==> config.mk <==
export PLATFORM = ihp-sg13g2
export DESIGN_NAME = regfile_wb_arbiter_flat
export DESIGN_NICKNAME = d
export VERILOG_FILES = /design/src/rtl/regfile_wb_arbiter_pkg.sv /design/src/rtl/regfile_wb_arbiter_if.sv /design/src/rtl/regfile_wb_arbiter_slot.sv /design/src/rtl/regfile_wb_arbiter.sv /design/src/flat_wrapper.sv
export SDC_FILE = /design/constraint.sdc
export NUM_CORES = 1
export LEC_CHECK = 0
export BUFFER_PORTS_ARGS = -buffer_cell sg13g2_buf_2
export CAP_MARGIN = 15
export CORE_MARGIN = 22
export CORE_UTILIZATION = 30
export DETAILED_ROUTE_END_ITERATION = 8
export HOLD_SLACK_MARGIN = 0.06
export PLACE_DENSITY_LB_ADDON = 0.05
export SETUP_SLACK_MARGIN = 0.02
export SYNTH_ARGS = -nofsm -noshare
export SYNTH_HDL_FRONTEND = slang
export SYNTH_SLANG_ARGS = --single-unit
==> constraint.sdc <==
create_clock -name clock -period 4.1 [get_ports clock]
set_clock_uncertainty 0.2 [all_clocks]
set_input_delay 0.82 -clock clock [delete_from_list [all_inputs] [get_ports clock]]
set_output_delay 0.82 -clock clock [all_outputs]
set_load 0.01 [all_outputs]
==> src/rtl/regfile_wb_arbiter_pkg.sv <==
// Shared types and constants for the register-file writeback arbiter.
//   XLEN / REG_ADDR_W : write data and register address widths
//   REG_ZERO          : address of the hard-wired zero register (writes dropped)
//   wb_req_t          : one pending writeback {addr, data}
//   req_id_t          : requester index (ALU = 0, load unit = 1)
package regfile_pkg;

    localparam int unsigned XLEN       = 32;
    localparam int unsigned REG_ADDR_W = 5;

    localparam logic [REG_ADDR_W-1:0] REG_ZERO = 5'd0;

    typedef struct packed {
        logic [REG_ADDR_W-1:0] addr;
        logic [XLEN-1:0]       data;
    } wb_req_t;

    typedef enum logic {
        REQ_ALU  = 1'b0,
        REQ_LOAD = 1'b1
    } req_id_t;

endpackage

==> src/rtl/regfile_wb_arbiter_if.sv <==
// Bus bundle between the two writeback requesters, the arbiter and the
// register file write port.
//   master : requester / register-file side (drives reqN_valid/rdAdrs/rdData)
//   slave  : arbiter side (drives reqN_ready, enable, rdAdrs, rdData, grant_id, busy)
// With REGFILE_WB_ARB_FWD_EN defined the bundle also carries the rs1/rs2
// forwarding lookup signals.
interface regfile_wb_arbiter_if;
    import regfile_pkg::*;

    logic                  req0_valid;
    logic                  req0_ready;
    logic [REG_ADDR_W-1:0] req0_rdAdrs;
    logic [XLEN-1:0]       req0_rdData;

    logic                  req1_valid;
    logic                  req1_ready;
    logic [REG_ADDR_W-1:0] req1_rdAdrs;
    logic [XLEN-1:0]       req1_rdData;

    logic                  enable;
    logic [REG_ADDR_W-1:0] rdAdrs;
    logic [XLEN-1:0]       rdData;
    logic                  grant_id;
    logic                  busy;

`ifdef REGFILE_WB_ARB_FWD_EN
    logic [REG_ADDR_W-1:0] rs1Adrs;
    logic [REG_ADDR_W-1:0] rs2Adrs;
    logic                  rs1_fwd_valid;
    logic                  rs2_fwd_valid;
    logic [XLEN-1:0]       rs1_fwd_data;
    logic [XLEN-1:0]       rs2_fwd_data;
`endif

    modport master (
        output req0_valid, req0_rdAdrs, req0_rdData,
        output req1_valid, req1_rdAdrs, req1_rdData,
        input  req0_ready, req1_ready,
        input  enable, rdAdrs, rdData, grant_id, busy
`ifdef REGFILE_WB_ARB_FWD_EN
        , output rs1Adrs, rs2Adrs
        , input  rs1_fwd_valid, rs2_fwd_valid, rs1_fwd_data, rs2_fwd_data
`endif
    );

    modport slave (
        input  req0_valid, req0_rdAdrs, req0_rdData,
        input  req1_valid, req1_rdAdrs, req1_rdData,
        output req0_ready, req1_ready,
        output enable, rdAdrs, rdData, grant_id, busy
`ifdef REGFILE_WB_ARB_FWD_EN
        , input  rs1Adrs, rs2Adrs
        , output rs1_fwd_valid, rs2_fwd_valid, rs1_fwd_data, rs2_fwd_data
`endif
    );

endinterface

==> src/rtl/regfile_wb_arbiter_slot.sv <==
// One-entry writeback hold slot.
//   clock, reset_n : rising-edge clock, synchronous active-low reset
//   i_push         : handshake transfer this cycle (valid && ready)
//   i_req          : offered {addr, data}
//   i_clear        : slot is granted this cycle
//   o_valid/o_req  : held entry
//   o_load         : slot captures i_req at this edge (x0 pushes never load)
module wb_hold_slot
    import regfile_pkg::*;
(
    input  logic    clock,
    input  logic    reset_n,
    input  logic    i_push,
    input  wb_req_t i_req,
    input  logic    i_clear,
    output logic    o_valid,
    output wb_req_t o_req,
    output logic    o_load
);

    logic    r_valid;
    wb_req_t r_req;
    logic    w_load;

    assign w_load = i_push && (i_req.addr != REG_ZERO);

    // A load in the same cycle as a clear refills the slot.
    always_ff @(posedge clock) begin
        if (!reset_n) begin
            r_valid <= 1'b0;
            r_req   <= '0;
        end else if (w_load) begin
            r_valid <= 1'b1;
            r_req   <= i_req;
        end else if (i_clear) begin
            r_valid <= 1'b0;
        end
    end

    assign o_valid = r_valid;
    assign o_req   = r_req;
    assign o_load  = w_load;

endmodule

==> src/rtl/regfile_wb_arbiter.sv <==
// Shares the register file's single write port between the ALU (req0) and
// the load unit (req1). Each requester owns a one-entry hold slot; the
// older slot wins, same-edge ties go to a round-robin pointer, and x0
// writes are accepted but discarded.
//   clock, reset_n : rising-edge clock, synchronous active-low reset
//   wb (slave)     : requester handshakes, write port enable/rdAdrs/rdData,
//                    grant_id, busy
// Optional: REGFILE_WB_ARB_FWD_EN adds rs1/rs2 forwarding of the write that
// is in flight to register_file.
module regfile_wb_arbiter
    import regfile_pkg::*;
(
    input  logic                 clock,
    input  logic                 reset_n,
    regfile_wb_arbiter_if.slave  wb
);

    logic    w_v0, w_v1, w_load0, w_load1, w_push0, w_push1;
    logic    w_rdy0, w_rdy1, w_clr0, w_clr1;
    logic    w_gnt_vld, w_tie, w_v0_nxt, w_v1_nxt;
    wb_req_t w_in0, w_in1, w_q0, w_q1, w_gnt_req;
    req_id_t w_gnt_id;

    logic                  r_age_vld;
    req_id_t               r_age_old;
    req_id_t               r_rr;
    logic                  r_enable;
    logic [REG_ADDR_W-1:0] r_rdAdrs;
    logic [XLEN-1:0]       r_rdData;
    req_id_t               r_grant_id;

    assign w_in0   = '{addr: wb.req0_rdAdrs, data: wb.req0_rdData};
    assign w_in1   = '{addr: wb.req1_rdAdrs, data: wb.req1_rdData};
    assign w_push0 = wb.req0_valid && w_rdy0;
    assign w_push1 = wb.req1_valid && w_rdy1;

    wb_hold_slot u_slot0 (
        .clock   (clock),
        .reset_n (reset_n),
        .i_push  (w_push0),
        .i_req   (w_in0),
        .i_clear (w_clr0),
        .o_valid (w_v0),
        .o_req   (w_q0),
        .o_load  (w_load0)
    );

    wb_hold_slot u_slot1 (
        .clock   (clock),
        .reset_n (reset_n),
        .i_push  (w_push1),
        .i_req   (w_in1),
        .i_clear (w_clr1),
        .o_valid (w_v1),
        .o_req   (w_q1),
        .o_load  (w_load1)
    );

    always_comb begin
        w_gnt_vld = w_v0 || w_v1;
        w_tie     = w_v0 && w_v1 && !r_age_vld;
        w_gnt_id  = REQ_ALU;
        if (w_v0 && w_v1) begin
            w_gnt_id = r_age_vld ? r_age_old : r_rr;
        end else if (w_v1) begin
            w_gnt_id = REQ_LOAD;
        end
        w_clr0    = w_gnt_vld && (w_gnt_id == REQ_ALU);
        w_clr1    = w_gnt_vld && (w_gnt_id == REQ_LOAD);
        w_gnt_req = (w_gnt_id == REQ_LOAD) ? w_q1 : w_q0;
    end

    // Ready comes from slot state only, never from reqN_valid.
    assign w_rdy0 = !w_v0 || w_clr0;
    assign w_rdy1 = !w_v1 || w_clr1;

    assign w_v0_nxt = w_load0 || (w_v0 && !w_clr0);
    assign w_v1_nxt = w_load1 || (w_v1 && !w_clr1);

    // The age flag only has meaning while both slots end up valid; the slot
    // that did not load at this edge is the older one.
    always_ff @(posedge clock) begin
        if (!reset_n) begin
            r_age_vld  <= 1'b0;
            r_age_old  <= REQ_ALU;
            r_rr       <= REQ_ALU;
            r_enable   <= 1'b0;
            r_rdAdrs   <= '0;
            r_rdData   <= '0;
            r_grant_id <= REQ_ALU;
        end else begin
            if (w_v0_nxt && w_v1_nxt) begin
                if (w_load0 && !w_load1) begin
                    r_age_vld <= 1'b1;
                    r_age_old <= REQ_LOAD;
                end else if (w_load1 && !w_load0) begin
                    r_age_vld <= 1'b1;
                    r_age_old <= REQ_ALU;
                end else if (w_load0 && w_load1) begin
                    r_age_vld <= 1'b0;
                end
            end else begin
                r_age_vld <= 1'b0;
            end

            if (w_tie) begin
                r_rr <= (r_rr == REQ_ALU) ? REQ_LOAD : REQ_ALU;
            end

            r_enable <= w_gnt_vld;
            if (w_gnt_vld) begin
                r_rdAdrs   <= w_gnt_req.addr;
                r_rdData   <= w_gnt_req.data;
                r_grant_id <= w_gnt_id;
            end
        end
    end

    assign wb.req0_ready = w_rdy0;
    assign wb.req1_ready = w_rdy1;
    assign wb.enable     = r_enable;
    assign wb.rdAdrs     = r_rdAdrs;
    assign wb.rdData     = r_rdData;
    assign wb.grant_id   = r_grant_id;
    assign wb.busy       = w_v0 || w_v1 || r_enable;

`ifdef REGFILE_WB_ARB_FWD_EN
    assign wb.rs1_fwd_valid = r_enable && (r_rdAdrs == wb.rs1Adrs) && (wb.rs1Adrs != REG_ZERO);
    assign wb.rs2_fwd_valid = r_enable && (r_rdAdrs == wb.rs2Adrs) && (wb.rs2Adrs != REG_ZERO);
    assign wb.rs1_fwd_data  = r_rdData;
    assign wb.rs2_fwd_data  = r_rdData;
`endif

endmodule

==> src/flat_wrapper.sv <==
// flat-port wrapper written by rule: the top's interface ports become plain ports
module regfile_wb_arbiter_flat import regfile_pkg::*;
  (clock, reset_n, wb_req0_valid, wb_req0_rdAdrs, wb_req0_rdData, wb_req1_valid, wb_req1_rdAdrs, wb_req1_rdData, wb_req0_ready, wb_req1_ready, wb_enable, wb_rdAdrs, wb_rdData, wb_grant_id, wb_busy);
  regfile_wb_arbiter_if wb_i ();
  input  logic clock;
  input  logic reset_n;
  input wire logic [$bits(wb_i.req0_valid)-1:0] wb_req0_valid;
  input wire logic [$bits(wb_i.req0_rdAdrs)-1:0] wb_req0_rdAdrs;
  input wire logic [$bits(wb_i.req0_rdData)-1:0] wb_req0_rdData;
  input wire logic [$bits(wb_i.req1_valid)-1:0] wb_req1_valid;
  input wire logic [$bits(wb_i.req1_rdAdrs)-1:0] wb_req1_rdAdrs;
  input wire logic [$bits(wb_i.req1_rdData)-1:0] wb_req1_rdData;
  output wire logic [$bits(wb_i.req0_ready)-1:0] wb_req0_ready;
  output wire logic [$bits(wb_i.req1_ready)-1:0] wb_req1_ready;
  output wire logic [$bits(wb_i.enable)-1:0] wb_enable;
  output wire logic [$bits(wb_i.rdAdrs)-1:0] wb_rdAdrs;
  output wire logic [$bits(wb_i.rdData)-1:0] wb_rdData;
  output wire logic [$bits(wb_i.grant_id)-1:0] wb_grant_id;
  output wire logic [$bits(wb_i.busy)-1:0] wb_busy;
  assign wb_i.req0_valid = wb_req0_valid;
  assign wb_i.req0_rdAdrs = wb_req0_rdAdrs;
  assign wb_i.req0_rdData = wb_req0_rdData;
  assign wb_i.req1_valid = wb_req1_valid;
  assign wb_i.req1_rdAdrs = wb_req1_rdAdrs;
  assign wb_i.req1_rdData = wb_req1_rdData;
  assign wb_req0_ready = wb_i.req0_ready;
  assign wb_req1_ready = wb_i.req1_ready;
  assign wb_enable = wb_i.enable;
  assign wb_rdAdrs = wb_i.rdAdrs;
  assign wb_rdData = wb_i.rdData;
  assign wb_grant_id = wb_i.grant_id;
  assign wb_busy = wb_i.busy;
  regfile_wb_arbiter u_core (.clock(clock), .reset_n(reset_n), .wb(wb_i));
endmodule
; ---- Yosys cells after proc, flatten, opt, wreduce, memory -nomap -nowiden
; Index checks and enable logic that the tools add are counted.
[word_totals]
input_bits = 78
romBits = 0
out_inout_bits = 42
latchBits = 0
register_bits = 118
memories = 0
wordCells = 63
mem_bits_rw = 0
[classes]
add_sub_neg = 0
mul = 0
magnitude_cmp = 0
n_eq_ne = 0
mux = 14
shift = 0
div_mod_pow = 0
bitwise_logic = 1
n_reduce_logical = 35
[ops]
columns = op, count
row1 = $mux W37, 1
row2 = $logic_and A1 B1 Y1, 14
row3 = $mux W1, 13
row4 = $reduce_bool A5 Y1, 2
row5 = $logic_not A1 Y1, 7
row6 = $logic_or A1 B1 Y1, 6
row7 = $reduce_bool A2 Y1, 3
row8 = $reduce_and A2 Y1, 2
row9 = $reduce_bool A3 Y1, 1
row10 = $not A1 Y1, 1

; ---- Longest topological paths before layout
; Gate-level depths: netlist of the first run.
[depth]
ltp_word = 11
depth_mapped = 7
ltp_nobuf = 4

; ---- Hierarchy
; From an unflattened synthesis of the first run, not the netlist that was laid out.
[unflattened]
cells_unflattened = 967
area_unflattened_um2 = 14830.9
[modules_own_cells]
columns = mod, cells_each, area_per_inst_um2, seq_area_each_um2, n_inst
row1 = wb_hold_slot, 298, 4597.7, 1861.6, 2
row2 = regfile_wb_arbiter, 371, 5635.5, 2057.5, 1

; ---- Worst setup path after synthesis of the first run
; No wires, ideal clock.
[synth_timing]
kind = in2reg
from = input port wb_req1_rdAdrs[0]
to = register u_core.u_slot1.r_req, in the netlist u_core.u_slot1.o_req[10]
stages = 6
n_path_buf = 2
arrival_ns = 1.555
setup_ns = 0.118
required_time_ns = 3.782
setup_slack_ns = 2.227
cell_sequence = or4_1 o21ai_1 nor2b_2 buf_8 buf_16 mux2_1
[synth_via]
elab_chain_cells = 2
[synth_rtl]
columns = item, line_no
row1 = from (decl), flat_wrapper.sv:11  ; input wire logic [$bits(wb_i.req1_rdAdrs)-1:0] wb_req1_rdAdrs;
row2 = $reduce_bool A5 Y1, regfile_wb_arbiter_slot.sv:25  ; assign w_load = i_push && (i_req.addr != REG_ZERO);
row3 = $logic_and A1 B1 Y1, regfile_wb_arbiter_slot.sv:25
row4 = to (signal assigned), regfile_wb_arbiter_slot.sv:34  ; r_req <= i_req;
row5 = to (decl), regfile_wb_arbiter_slot.sv:22  ; wb_req_t r_req;
; Every way passes these cells.
; A chain may end at the register's enable or synchronous reset.

; ---- Worst setup path after layout of the first run
[layout_timing]
from = input port wb_req1_rdAdrs[0]
to = register u_core.u_slot1.r_req, in the netlist u_core.u_slot1.o_req[14]
; Same word-level chain as after synthesis.

==> reports/qor.yml, run 1 <==
critical_path:
  cp.arrival_ns: 2.18
  crit_required_ns: 4.15
  path_class: "primary input to flip-flop"
  cp-start-kind: "primary input"
  cp-end-kind: "flip-flop"
  crit_fanout: 8
  worstReg2RegStart: "u_core.r_age_vld"
  cp-startpoint: "wb_req1_rdAdrs[0]"
timing:
  final.period_utilization: 0.5204
  worst-slew-pin-transition_ns: 0.5634
  rsz0062_at_grt: "no"
  max-slew-margin-rel: 0.7753
  slew_violations: 0
  hold_viol: 0
  setup_viol: 0
  fin_tns_setup_ns: 0
  period_minus_slack_ns: 2.134
  fmax_ghz: 0.4686
  drv_fanout: 1
floorplanning:
  dieArea_sq_um: 53110
  start_util: 0.3024
  die_w_um: 230.5
  num_io_pins: 120
  nWellTaps: 0
  die_h_um: 230.5
  core_sq_um: 34500
  rows: 49
placed_design:
  io_buffers: 119
  gp_congestion: 0.5290
  dp_hpwl_um: 17670
clock_tree:
  cts_root_buf: "buf_8"
  cts_resized: 0
  clock_latency_ns: 0.37
  clk_pin_slew_ns: 0.02
  h-tree-depth: 5
  cts_buffers: 49
  holdBufCountCts: 0
  cts.sinks: 118
  cts_setup_buffers: 0
  clockBufferDepth: 3
  cts_tree: "built"
layout:
  multi_input_area_sq_um: 4019
  layout-drive-gt1-share: 0.2186
  final_cell_mix: "buf_2, dfrbpq_1, tiehi, and2_1, mux2_1"
  final_common_cell: "buf_2"
  final_nets: 898
  seq_area_sq_um: 5781
  fillers: 2192
  synthToLayoutAreaGrowth_pct: 31.19
  fin_util: 0.3967
  n_antenna_cell: 0
route:
  drtIter0Drc: 93
  drc: 0
  wl_per_cell_um: 27.09
  ant_nets: 0
  wirelength_um: 22430
  drt_first_pass_iters: 4
  vias: 4159
  via_per_inst: 5.023
power:
  vdd.ir_drop.worst_mv: 3.249
  power_w: 0.003479
  p_leak_nw: 1379
  power.density_nw_per_um2: 254.2
global_route:
  gr-total-overflow: 0
  grt_pass1_vias: 4713
  grt_pass1_wl_um: 33790
  grtUsageTotal: 0.05745
  antenna_found_initial: 0
  grt_max_degree: 17
synthesis:
  syn_inst: 523
  ys_ff_latch: 118
  syn-cell-area_sq_um: 10430
  ys_types: 26
  yosys_warnings: 1
  postSynthAreaPerCell_sq_um: 19.94
  yosysSeqAreaShare: 0.5542
status:
  failed_checks: "max-fanout violations"
  status: "finished, violations left"
worst_hold_path:
  hold_path.class: "flip-flop to flip-flop"
  min_from: "u_core.u_slot1.o_req[35]"
run:
  drv_cap: 0
-- registers in the layout, indices dropped and copies added (netlist names) --
register,cells
u_core.u_slot1.o_valid,1
u_core.r_age_old,1
u_core.wb.rdAdrs,5
u_core.u_slot0.o_req,37
u_core.wb.rdData,32
u_core.r_rr,1
u_core.u_slot0.o_valid,1
u_core.wb.grant_id,1
u_core.u_slot1.o_req,37
u_core.wb.enable,1
u_core.r_age_vld,1
-- logic make-up (layout without fill, tap and decap cells) --
family | count (synthesis) | count (layout) | synth area share
simple gates | 200 | 200 | 0.1679
xor+xnor | 1 | 1 | 0.001392
flops | 118 | 118 | 0.5542
other cells | 1 | 118 | 0.0006958
mux | 72 | 72 | 0.1266
compound gates | 87 | 87 | 0.08941
buf+inv | 44 | 232 | 0.05984
-- routing by layer --
metal   vias to the layer above  routed length (um)  GRT usage
Metal1                     2324                   -          -
Metal2                     1822               12090     0.1405
Metal3                       13               10310    0.09425
Metal4                        0                  27          0
Metal5                        -                   0          0
-- worst max-delay path: stages --
cell     delay, ns
buf_2         0.07
or4_1         0.20
o21ai_1       0.20
nor2b_2       0.14
buf_1         0.18
buf_1         0.18
buf_1         0.21
mux2_1        0.18
-- through the flow --
stage	instances	setup slack [ns]	instance area (sq um)	hold slack, ns
5_1_grt	828	1.818	13680	0.1138
4_1_cts	828	1.902	13680	0.09835
3_5_place_dp	769	1.599	12130	0.09193
2_1_floorplan	640	2.227	11280	0.07185
6_report	828	1.966	13680	0.09510
3_3_place_gp	769	1.608	12130	0.08581
-- path summary, 6_finish.rpt --
kind                              endpoint  slack (ns)  cells past startpoint
setup / recovery  u_core.u_slot1.o_req[14]        1.97                      8
hold / removal    u_core.u_slot1.o_req[35]         0.1                      2
setup reg to reg      u_core.wb.rdData[31]        1.98                      6
hold reg to reg   u_core.u_slot1.o_req[35]         0.1                      2
-- cells in the mapped netlist, drive strengths merged --
cell type    n  area (sq um)
dfrbpq     118          5781
and2       107         970.7
mux2        72          1321
a21oi       42         381.0
nand2       42         304.8
buf         40         600.6
nand2b      40         362.9
a21o        38         482.6
o21ai        6         54.43
inv          4         23.59
nand4        3         32.66
nor2         3         21.77
or2          2         19.96
a221oi       1         14.52
nor2b        1         12.70
nor4         1         10.89
or4          1         14.52
tiehi        1         7.258
xor2         1         14.52
-- report_power, final --
part | total (W) | switching (W) | internal (W)
logic | 0.000204 | 0.0000988 | 0.000105
registers | 0.00165 | 0.0000202 | 0.00163
clock network | 0.00162 | 0.000457 | 0.00116
-- area by class of cell --
cell class | count | area share
tie | 118 | 0.06258
clock inverter | 10 | 0.003978
inverter | 4 | 0.001724
multi-input combinational | 360 | 0.2937
clock buffer | 49 | 0.1099
timing repair buffer | 169 | 0.1057
sequential | 118 | 0.4224
(Power assumes the default switching activity.)
==> run 2, diff against run 1 <==
==> constraint.sdc (replaced) <==
create_clock -name clock -period 1.9 [get_ports clock]
set_clock_uncertainty 0.2 [all_clocks]
set_input_delay 0.38 -clock clock [delete_from_list [all_inputs] [get_ports clock]]
set_output_delay 0.38 -clock clock [all_outputs]
set_load 0.01 [all_outputs]
==> run 2 against run 1 <==
Wire length up 2.3%. Sequential cell count unchanged. Highest routed layer unchanged. Critical path type unchanged. Clock power up 120%. Combinational power rose to 2.6 times the previous value. Worst hold slack worse by 0.015 ns. Count of clock-buffer cells in the layout unchanged. Global-route usage up 0.16 points. Worst setup slack worse by 1.8 ns. Register-to-register slack worse by 1.7 ns. The flow still finishes with violations (max-fanout violations). Via count up 5.9%.
==> reports/qor.yml, run 2 (synthesis results as in run 1) <==
route:
  wl_per_cell_um: 25.56
  drtIter0Drc: 116
  wirelength_um: 22950
  via_per_inst: 4.905
  vias: 4405
  ant_nets: 0
  drt_first_pass_iters: 4
  drc: 0
power:
  p_comb_frac: 0.069
  intPower_w: 0.006328
  sw_frac_of_total: 0.1666
  power_frac_clock: 0.461
  power.density_nw_per_um2: 515.9
  p_sw_w: 0.001265
  seqPwrFrac: 0.470
  vdd.ir_drop.worst_mv: 9.520
  p_leak_nw: 1334
global_route:
  antenna_found_initial: 0
  grt_max_degree: 17
  grt_pass1_wl_um: 35340
  grt_pass1_vias: 5059
  grtUsageTotal: 0.05904
  gr-total-overflow: 0
timing:
  period_minus_slack_ns: 1.752
  rsz0062_at_grt: "no"
  slew_violations: 0
  fmax_ghz: 0.5709
  max-slew-margin-rel: 0.8933
  setup_viol: 0
  final.period_utilization: 0.9219
  drv_fanout: 1
  fin_tns_setup_ns: 0
  worst-slew-pin-transition_ns: 0.2675
  hold_viol: 0
floorplanning:
  start_util: 0.3024
  num_io_pins: 120
  core_sq_um: 34500
  rows: 49
  die_h_um: 230.5
  nWellTaps: 0
  dieArea_sq_um: 53110
  die_w_um: 230.5
layout:
  final_common_cell: "buf_2"
  synthToLayoutAreaGrowth_pct: 41.12
  n_antenna_cell: 0
  layout-drive-gt1-share: 0.2116
  design_area_sq_um: 14720
  final_nets: 968
  final_cell_mix: "buf_2, dfrbpq_1, tiehi, and2_1, mux2_1"
worst_hold_path:
  hold_path.class: "primary input to flip-flop"
  min_from: "wb_req1_rdData[18]"
clock_tree:
  h-tree-depth: 5
  cts_tree: "built"
  clk_pin_slew_ns: 0.02
  cts_root_buf: "buf_8"
  clock_latency_ns: 0.36
  cts_buffers: 49
  clockBufferDepth: 3
  cts.sinks: 118
placed_design:
  io_buffers: 119
  place_area_sq_um: 12270
  dp_hpwl_um: 17540
  gp_congestion: 0.5269
critical_path:
  cp.arrival_ns: 1.79
  cp-end-kind: "flip-flop"
  cp-start-kind: "primary input"
  worstReg2RegStart: "u_core.r_age_vld"
  crit_fanout: 8
  path_class: "primary input to flip-flop"
  crit_required_ns: 1.94
  cp-startpoint: "reset_n"
status:
  failed_checks: "max-fanout violations"
  status: "finished, violations left"
run:
  drv_cap: 0
[run 2: cell count changes in the layout (fill, tap and decap cells not counted), sizes merged]
cell         delta
buf            +16
dlygate4sd3    +54
[run 2: area by class of cell]
cell class                 instances  area [sq um]
multi-input combinational        360          4019
sequential                       118          5781
timing repair buffer             239          2482
fill                            2137         19780
clock buffer                      49          1504
inverter                           4         23.59
clock inverter                    10         54.43
tie                              118         856.4
[run 2: critical path, stage by stage]
cell and delay, ns:
dlygate4sd3_1 0.34, buf_2 0.12, buf_4 0.15, buf_2 0.11
buf_2 0.12, nand4_1 0.12, dlygate4sd3_1 0.41, o21ai_1 0.04
[run 2: routing by layer]
metal   vias up  GRT usage  wire, um
Metal3        8    0.09635     10330
Metal1     2465          -         -
Metal2     1932     0.1451     12600
Metal4        0          0        25
Metal5        -          0         0
[run 2: worst paths after layout]
check | end | slack [ns] | cells after the start
max | u_core.u_slot1.o_req[34] | 0.15 | 8
min | u_core.u_slot1.o_req[18] | 0.08 | 3
max reg2reg | u_core.wb.rdData[12] | 0.30 | 6
min reg2reg | u_core.u_slot1.o_req[34] | 0.09 | 2
[run 2: stage by stage]
step	util	hold WS (ns)	total power, W	setup WS [ns]	instances
after floorplan	-	0.07185	0.003906	0.4674	640
after global placement	0.3558	0.09163	0.004053	0.1466	785
after detailed placement	0.3558	0.08939	0.004056	0.1640	785
after CTS	0.4265	0.06144	0.007662	0.06130	898
after global routing	0.4267	0.06041	0.007854	0.05931	898
final	0.4267	0.08032	0.007594	0.1484	898
[run 2: repair_timing]
action | 4_1_cts | 5_1_grt
hold buffers | 54 | 0
setup endpoints to repair | 0 | 3
hold endpoints to repair | 50 | 0
resized for setup | 0 | 2
setup buffers | 0 | 0
[run 2: power by group through the flow]
| stage | logic (W) | clock network (W) | registers, W |
|---|---|---|---|
| global placement | 0.000459 | 0 | 0.00359 |
| CTS | 0.000531 | 0.00356 | 0.00357 |
| detailed placement | 0.000460 | 0 | 0.00360 |
| floorplan | 0.000320 | 0 | 0.00359 |
| finish | 0.000521 | 0.00350 | 0.00357 |
| global route | 0.000582 | 0.00369 | 0.00358 |
==> run 3, diff against run 2 <==
--- a/config.mk
+++ b/config.mk
@@ -9,9 +9,10 @@
 export CAP_MARGIN = 15
 export CORE_MARGIN = 22
 export CORE_UTILIZATION = 30
+export CTS_CLUSTER_SIZE = 8
 export DETAILED_ROUTE_END_ITERATION = 8
 export HOLD_SLACK_MARGIN = 0.06
-export PLACE_DENSITY_LB_ADDON = 0.05
+export PLACE_DENSITY = 0.62
 export SETUP_SLACK_MARGIN = 0.02
 export SYNTH_ARGS = -nofsm -noshare
 export SYNTH_HDL_FRONTEND = slang
==> run 3 against run 2 <==
The run still ends with max-fanout violations unresolved. Wire length decreased by 2.4%. Core utilization is 0.53 points higher. First-iteration DRC count decreased by 39%. Sequential power about the same. Worst setup slack improved by 0.018 ns. Maximum frequency up 1.0%. Critical path type unchanged. Critical endpoint is now u_core.u_slot0.o_req[19]. Highest routed layer unchanged.
==> reports/qor.yml, run 3 (synthesis results as in run 1) <==
worst_hold_path:
  hold_depth: 3
  hold_path.class: "primary input to flip-flop"
  holdPathEnd: "u_core.u_slot1.o_req[33]"
  min_from: "wb_req1_rdAdrs[1]"
timing:
  setup_viol: 0
  fin_tns_setup_ns: 0
  worst-slew-pin-transition_ns: 0.2909
  fmax_ghz: 0.5767
  timing.hold.ws_ns: 0.08607
  final.period_utilization: 0.9126
  worst_slack_ns: 0.1660
  max-slew-margin-rel: 0.8840
  hold_viol: 0
  drv_fanout: 1
  slew_violations: 0
  period_minus_slack_ns: 1.734
  rsz0062_at_grt: "no"
clock_tree:
  cts_buffers: 49
  clock_latency_ns: 0.37
  h-tree-depth: 5
  cts_root_buf: "buf_8"
  clockBufferDepth: 3
  cts_resized: 0
  clk_pin_slew_ns: 0.02
  cts_tree: "built"
  cts_setup_buffers: 0
  cts.sinks: 118
placed_design:
  dp_hpwl_um: 17170
  place_area_sq_um: 12270
  gp_congestion: 0.5242
  io_buffers: 119
  place_ws_ns: 0.1500
layout:
  layout-drive-gt1-share: 0.2119
  final_common_cell: "buf_2"
  design_area_sq_um: 14900
  fillers: 2060
  synthToLayoutAreaGrowth_pct: 42.88
  final_nets: 976
  n_antenna_cell: 0
  fin_util: 0.4320
  final_cell_mix: "buf_2, dfrbpq_1, tiehi, and2_1, dlygate4sd3_1"
route:
  vias: 4362
  drtIter0Drc: 71
  wl_per_cell_um: 24.72
  metal3_length_um: 9739
  ant_nets: 0
  wl_metal2_um: 12600
  drc: 0
  wirelength_um: 22400
  via_per_inst: 4.815
  dr_wl_metal4_um: 58
  drt_first_pass_iters: 4
floorplanning:
  die_h_um: 230.5
  nWellTaps: 0
  rows: 49
  num_io_pins: 120
  start_util: 0.3024
  dieArea_sq_um: 53110
  core_sq_um: 34500
  die_w_um: 230.5
critical_path:
  worstReg2RegStart: "u_core.r_age_vld"
  rrSetupSlack_ns: 0.27
  reg2reg_to: "u_core.wb.rdData[4]"
  cp.arrival_ns: 1.77
  path_class: "primary input to flip-flop"
  reg2reg_depth: 6
  crit_fanout: 8
  cp-end-kind: "flip-flop"
  cp-start-kind: "primary input"
  crit_required_ns: 1.94
power:
  seqPwrFrac: 0.470
  p_sw_w: 0.001254
  sw_frac_of_total: 0.1650
  p_leak_nw: 1339
  p_comb_frac: 0.070
  intPower_w: 0.006343
  power.density_nw_per_um2: 509.8
  vdd.ir_drop.worst_mv: 3.597
  power_frac_clock: 0.460
global_route:
  grt_max_degree: 17
  grt_pass1_wl_um: 34500
  grtUsageTotal: 0.05759
  grt_pass1_vias: 4893
  antenna_found_initial: 0
  gr-total-overflow: 0
status:
  failed_checks: "max-fanout violations"
  status: "finished, violations left"
run:
  drv_cap: 0
==> run 3: worst max-delay path by stage <==
stage,end,slack [ns],depth (start not counted),start
after global placement,u_core.u_slot1.o_req[13],0.16,6,wb_req1_rdAdrs[0]
final,u_core.u_slot0.o_req[19],0.17,8,wb_req0_rdAdrs[2]
after CTS,u_core.u_slot1.o_req[7],0.17,7,wb_req1_rdAdrs[2]
after detailed placement,u_core.u_slot1.o_req[7],0.15,6,wb_req1_rdAdrs[0]
after global routing,u_core.u_slot0.o_req[20],0.05,8,wb_req0_rdAdrs[2]
after floorplan,u_core.u_slot1.o_req[10],0.47,6,wb_req1_rdAdrs[0]
==> run 3: layout make-up <==
type	count	area (sq um)	share of cell area
Clock buffer	49	1504	0.1009
Tie cell	118	856.4	0.05746
Inverter	4	23.59	0.001583
Multi-Input combinational cell	360	4019	0.2697
Timing Repair Buffer	247	2665	0.1788
Clock inverter	10	54.43	0.003652
Sequential cell	118	5781	0.3879
==> run 3: timing repair <==
| item | in CTS | in global routing |
|---|---|---|
| endpoints found under the hold margin | 57 | 6 |
| hold buffers | 60 | 6 |
| setup endpoints to repair | 0 | 0 |
==> run 3: power groups by stage <==
stage	logic (W)	registers, W	clock network, W
after global placement	0.000453	0.00360	0
after CTS	0.000533	0.00357	0.00354
after detailed placement	0.000456	0.00360	0
after global routing	0.000592	0.00358	0.00368
after floorplan	0.000320	0.00359	0
final	0.000535	0.00357	0.00349
==> run 3: routing by layer <==
| layer | share of wire | vias to the layer above | track usage |
|---|---|---|---|
| Metal1 | - | 2479 | - |
| Metal2 | 0.56 | 1865 | 0.1434 |
| Metal3 | 0.43 | 18 | 0.09248 |
| Metal4 | 0.0026 | 0 | 0 |
| Metal5 | 0 | - | 0 |
==> run 3: through the flow <==
step	total power [W]	instances
2_1_floorplan	0.003906	640
5_1_grt	0.007854	906
3_3_place_gp	0.004049	781
6_report	0.007598	906
4_1_cts	0.007650	900
3_5_place_dp	0.004053	781
==> run 3: worst max-delay path, cell delays in order <==
cell           delay [ns]
dlygate4sd3_1        0.37
buf_2                0.08
nor4_1               0.27
a221oi_1             0.17
buf_2                0.16
buf_1                0.15
nand2b_1             0.11
a21oi_1              0.08
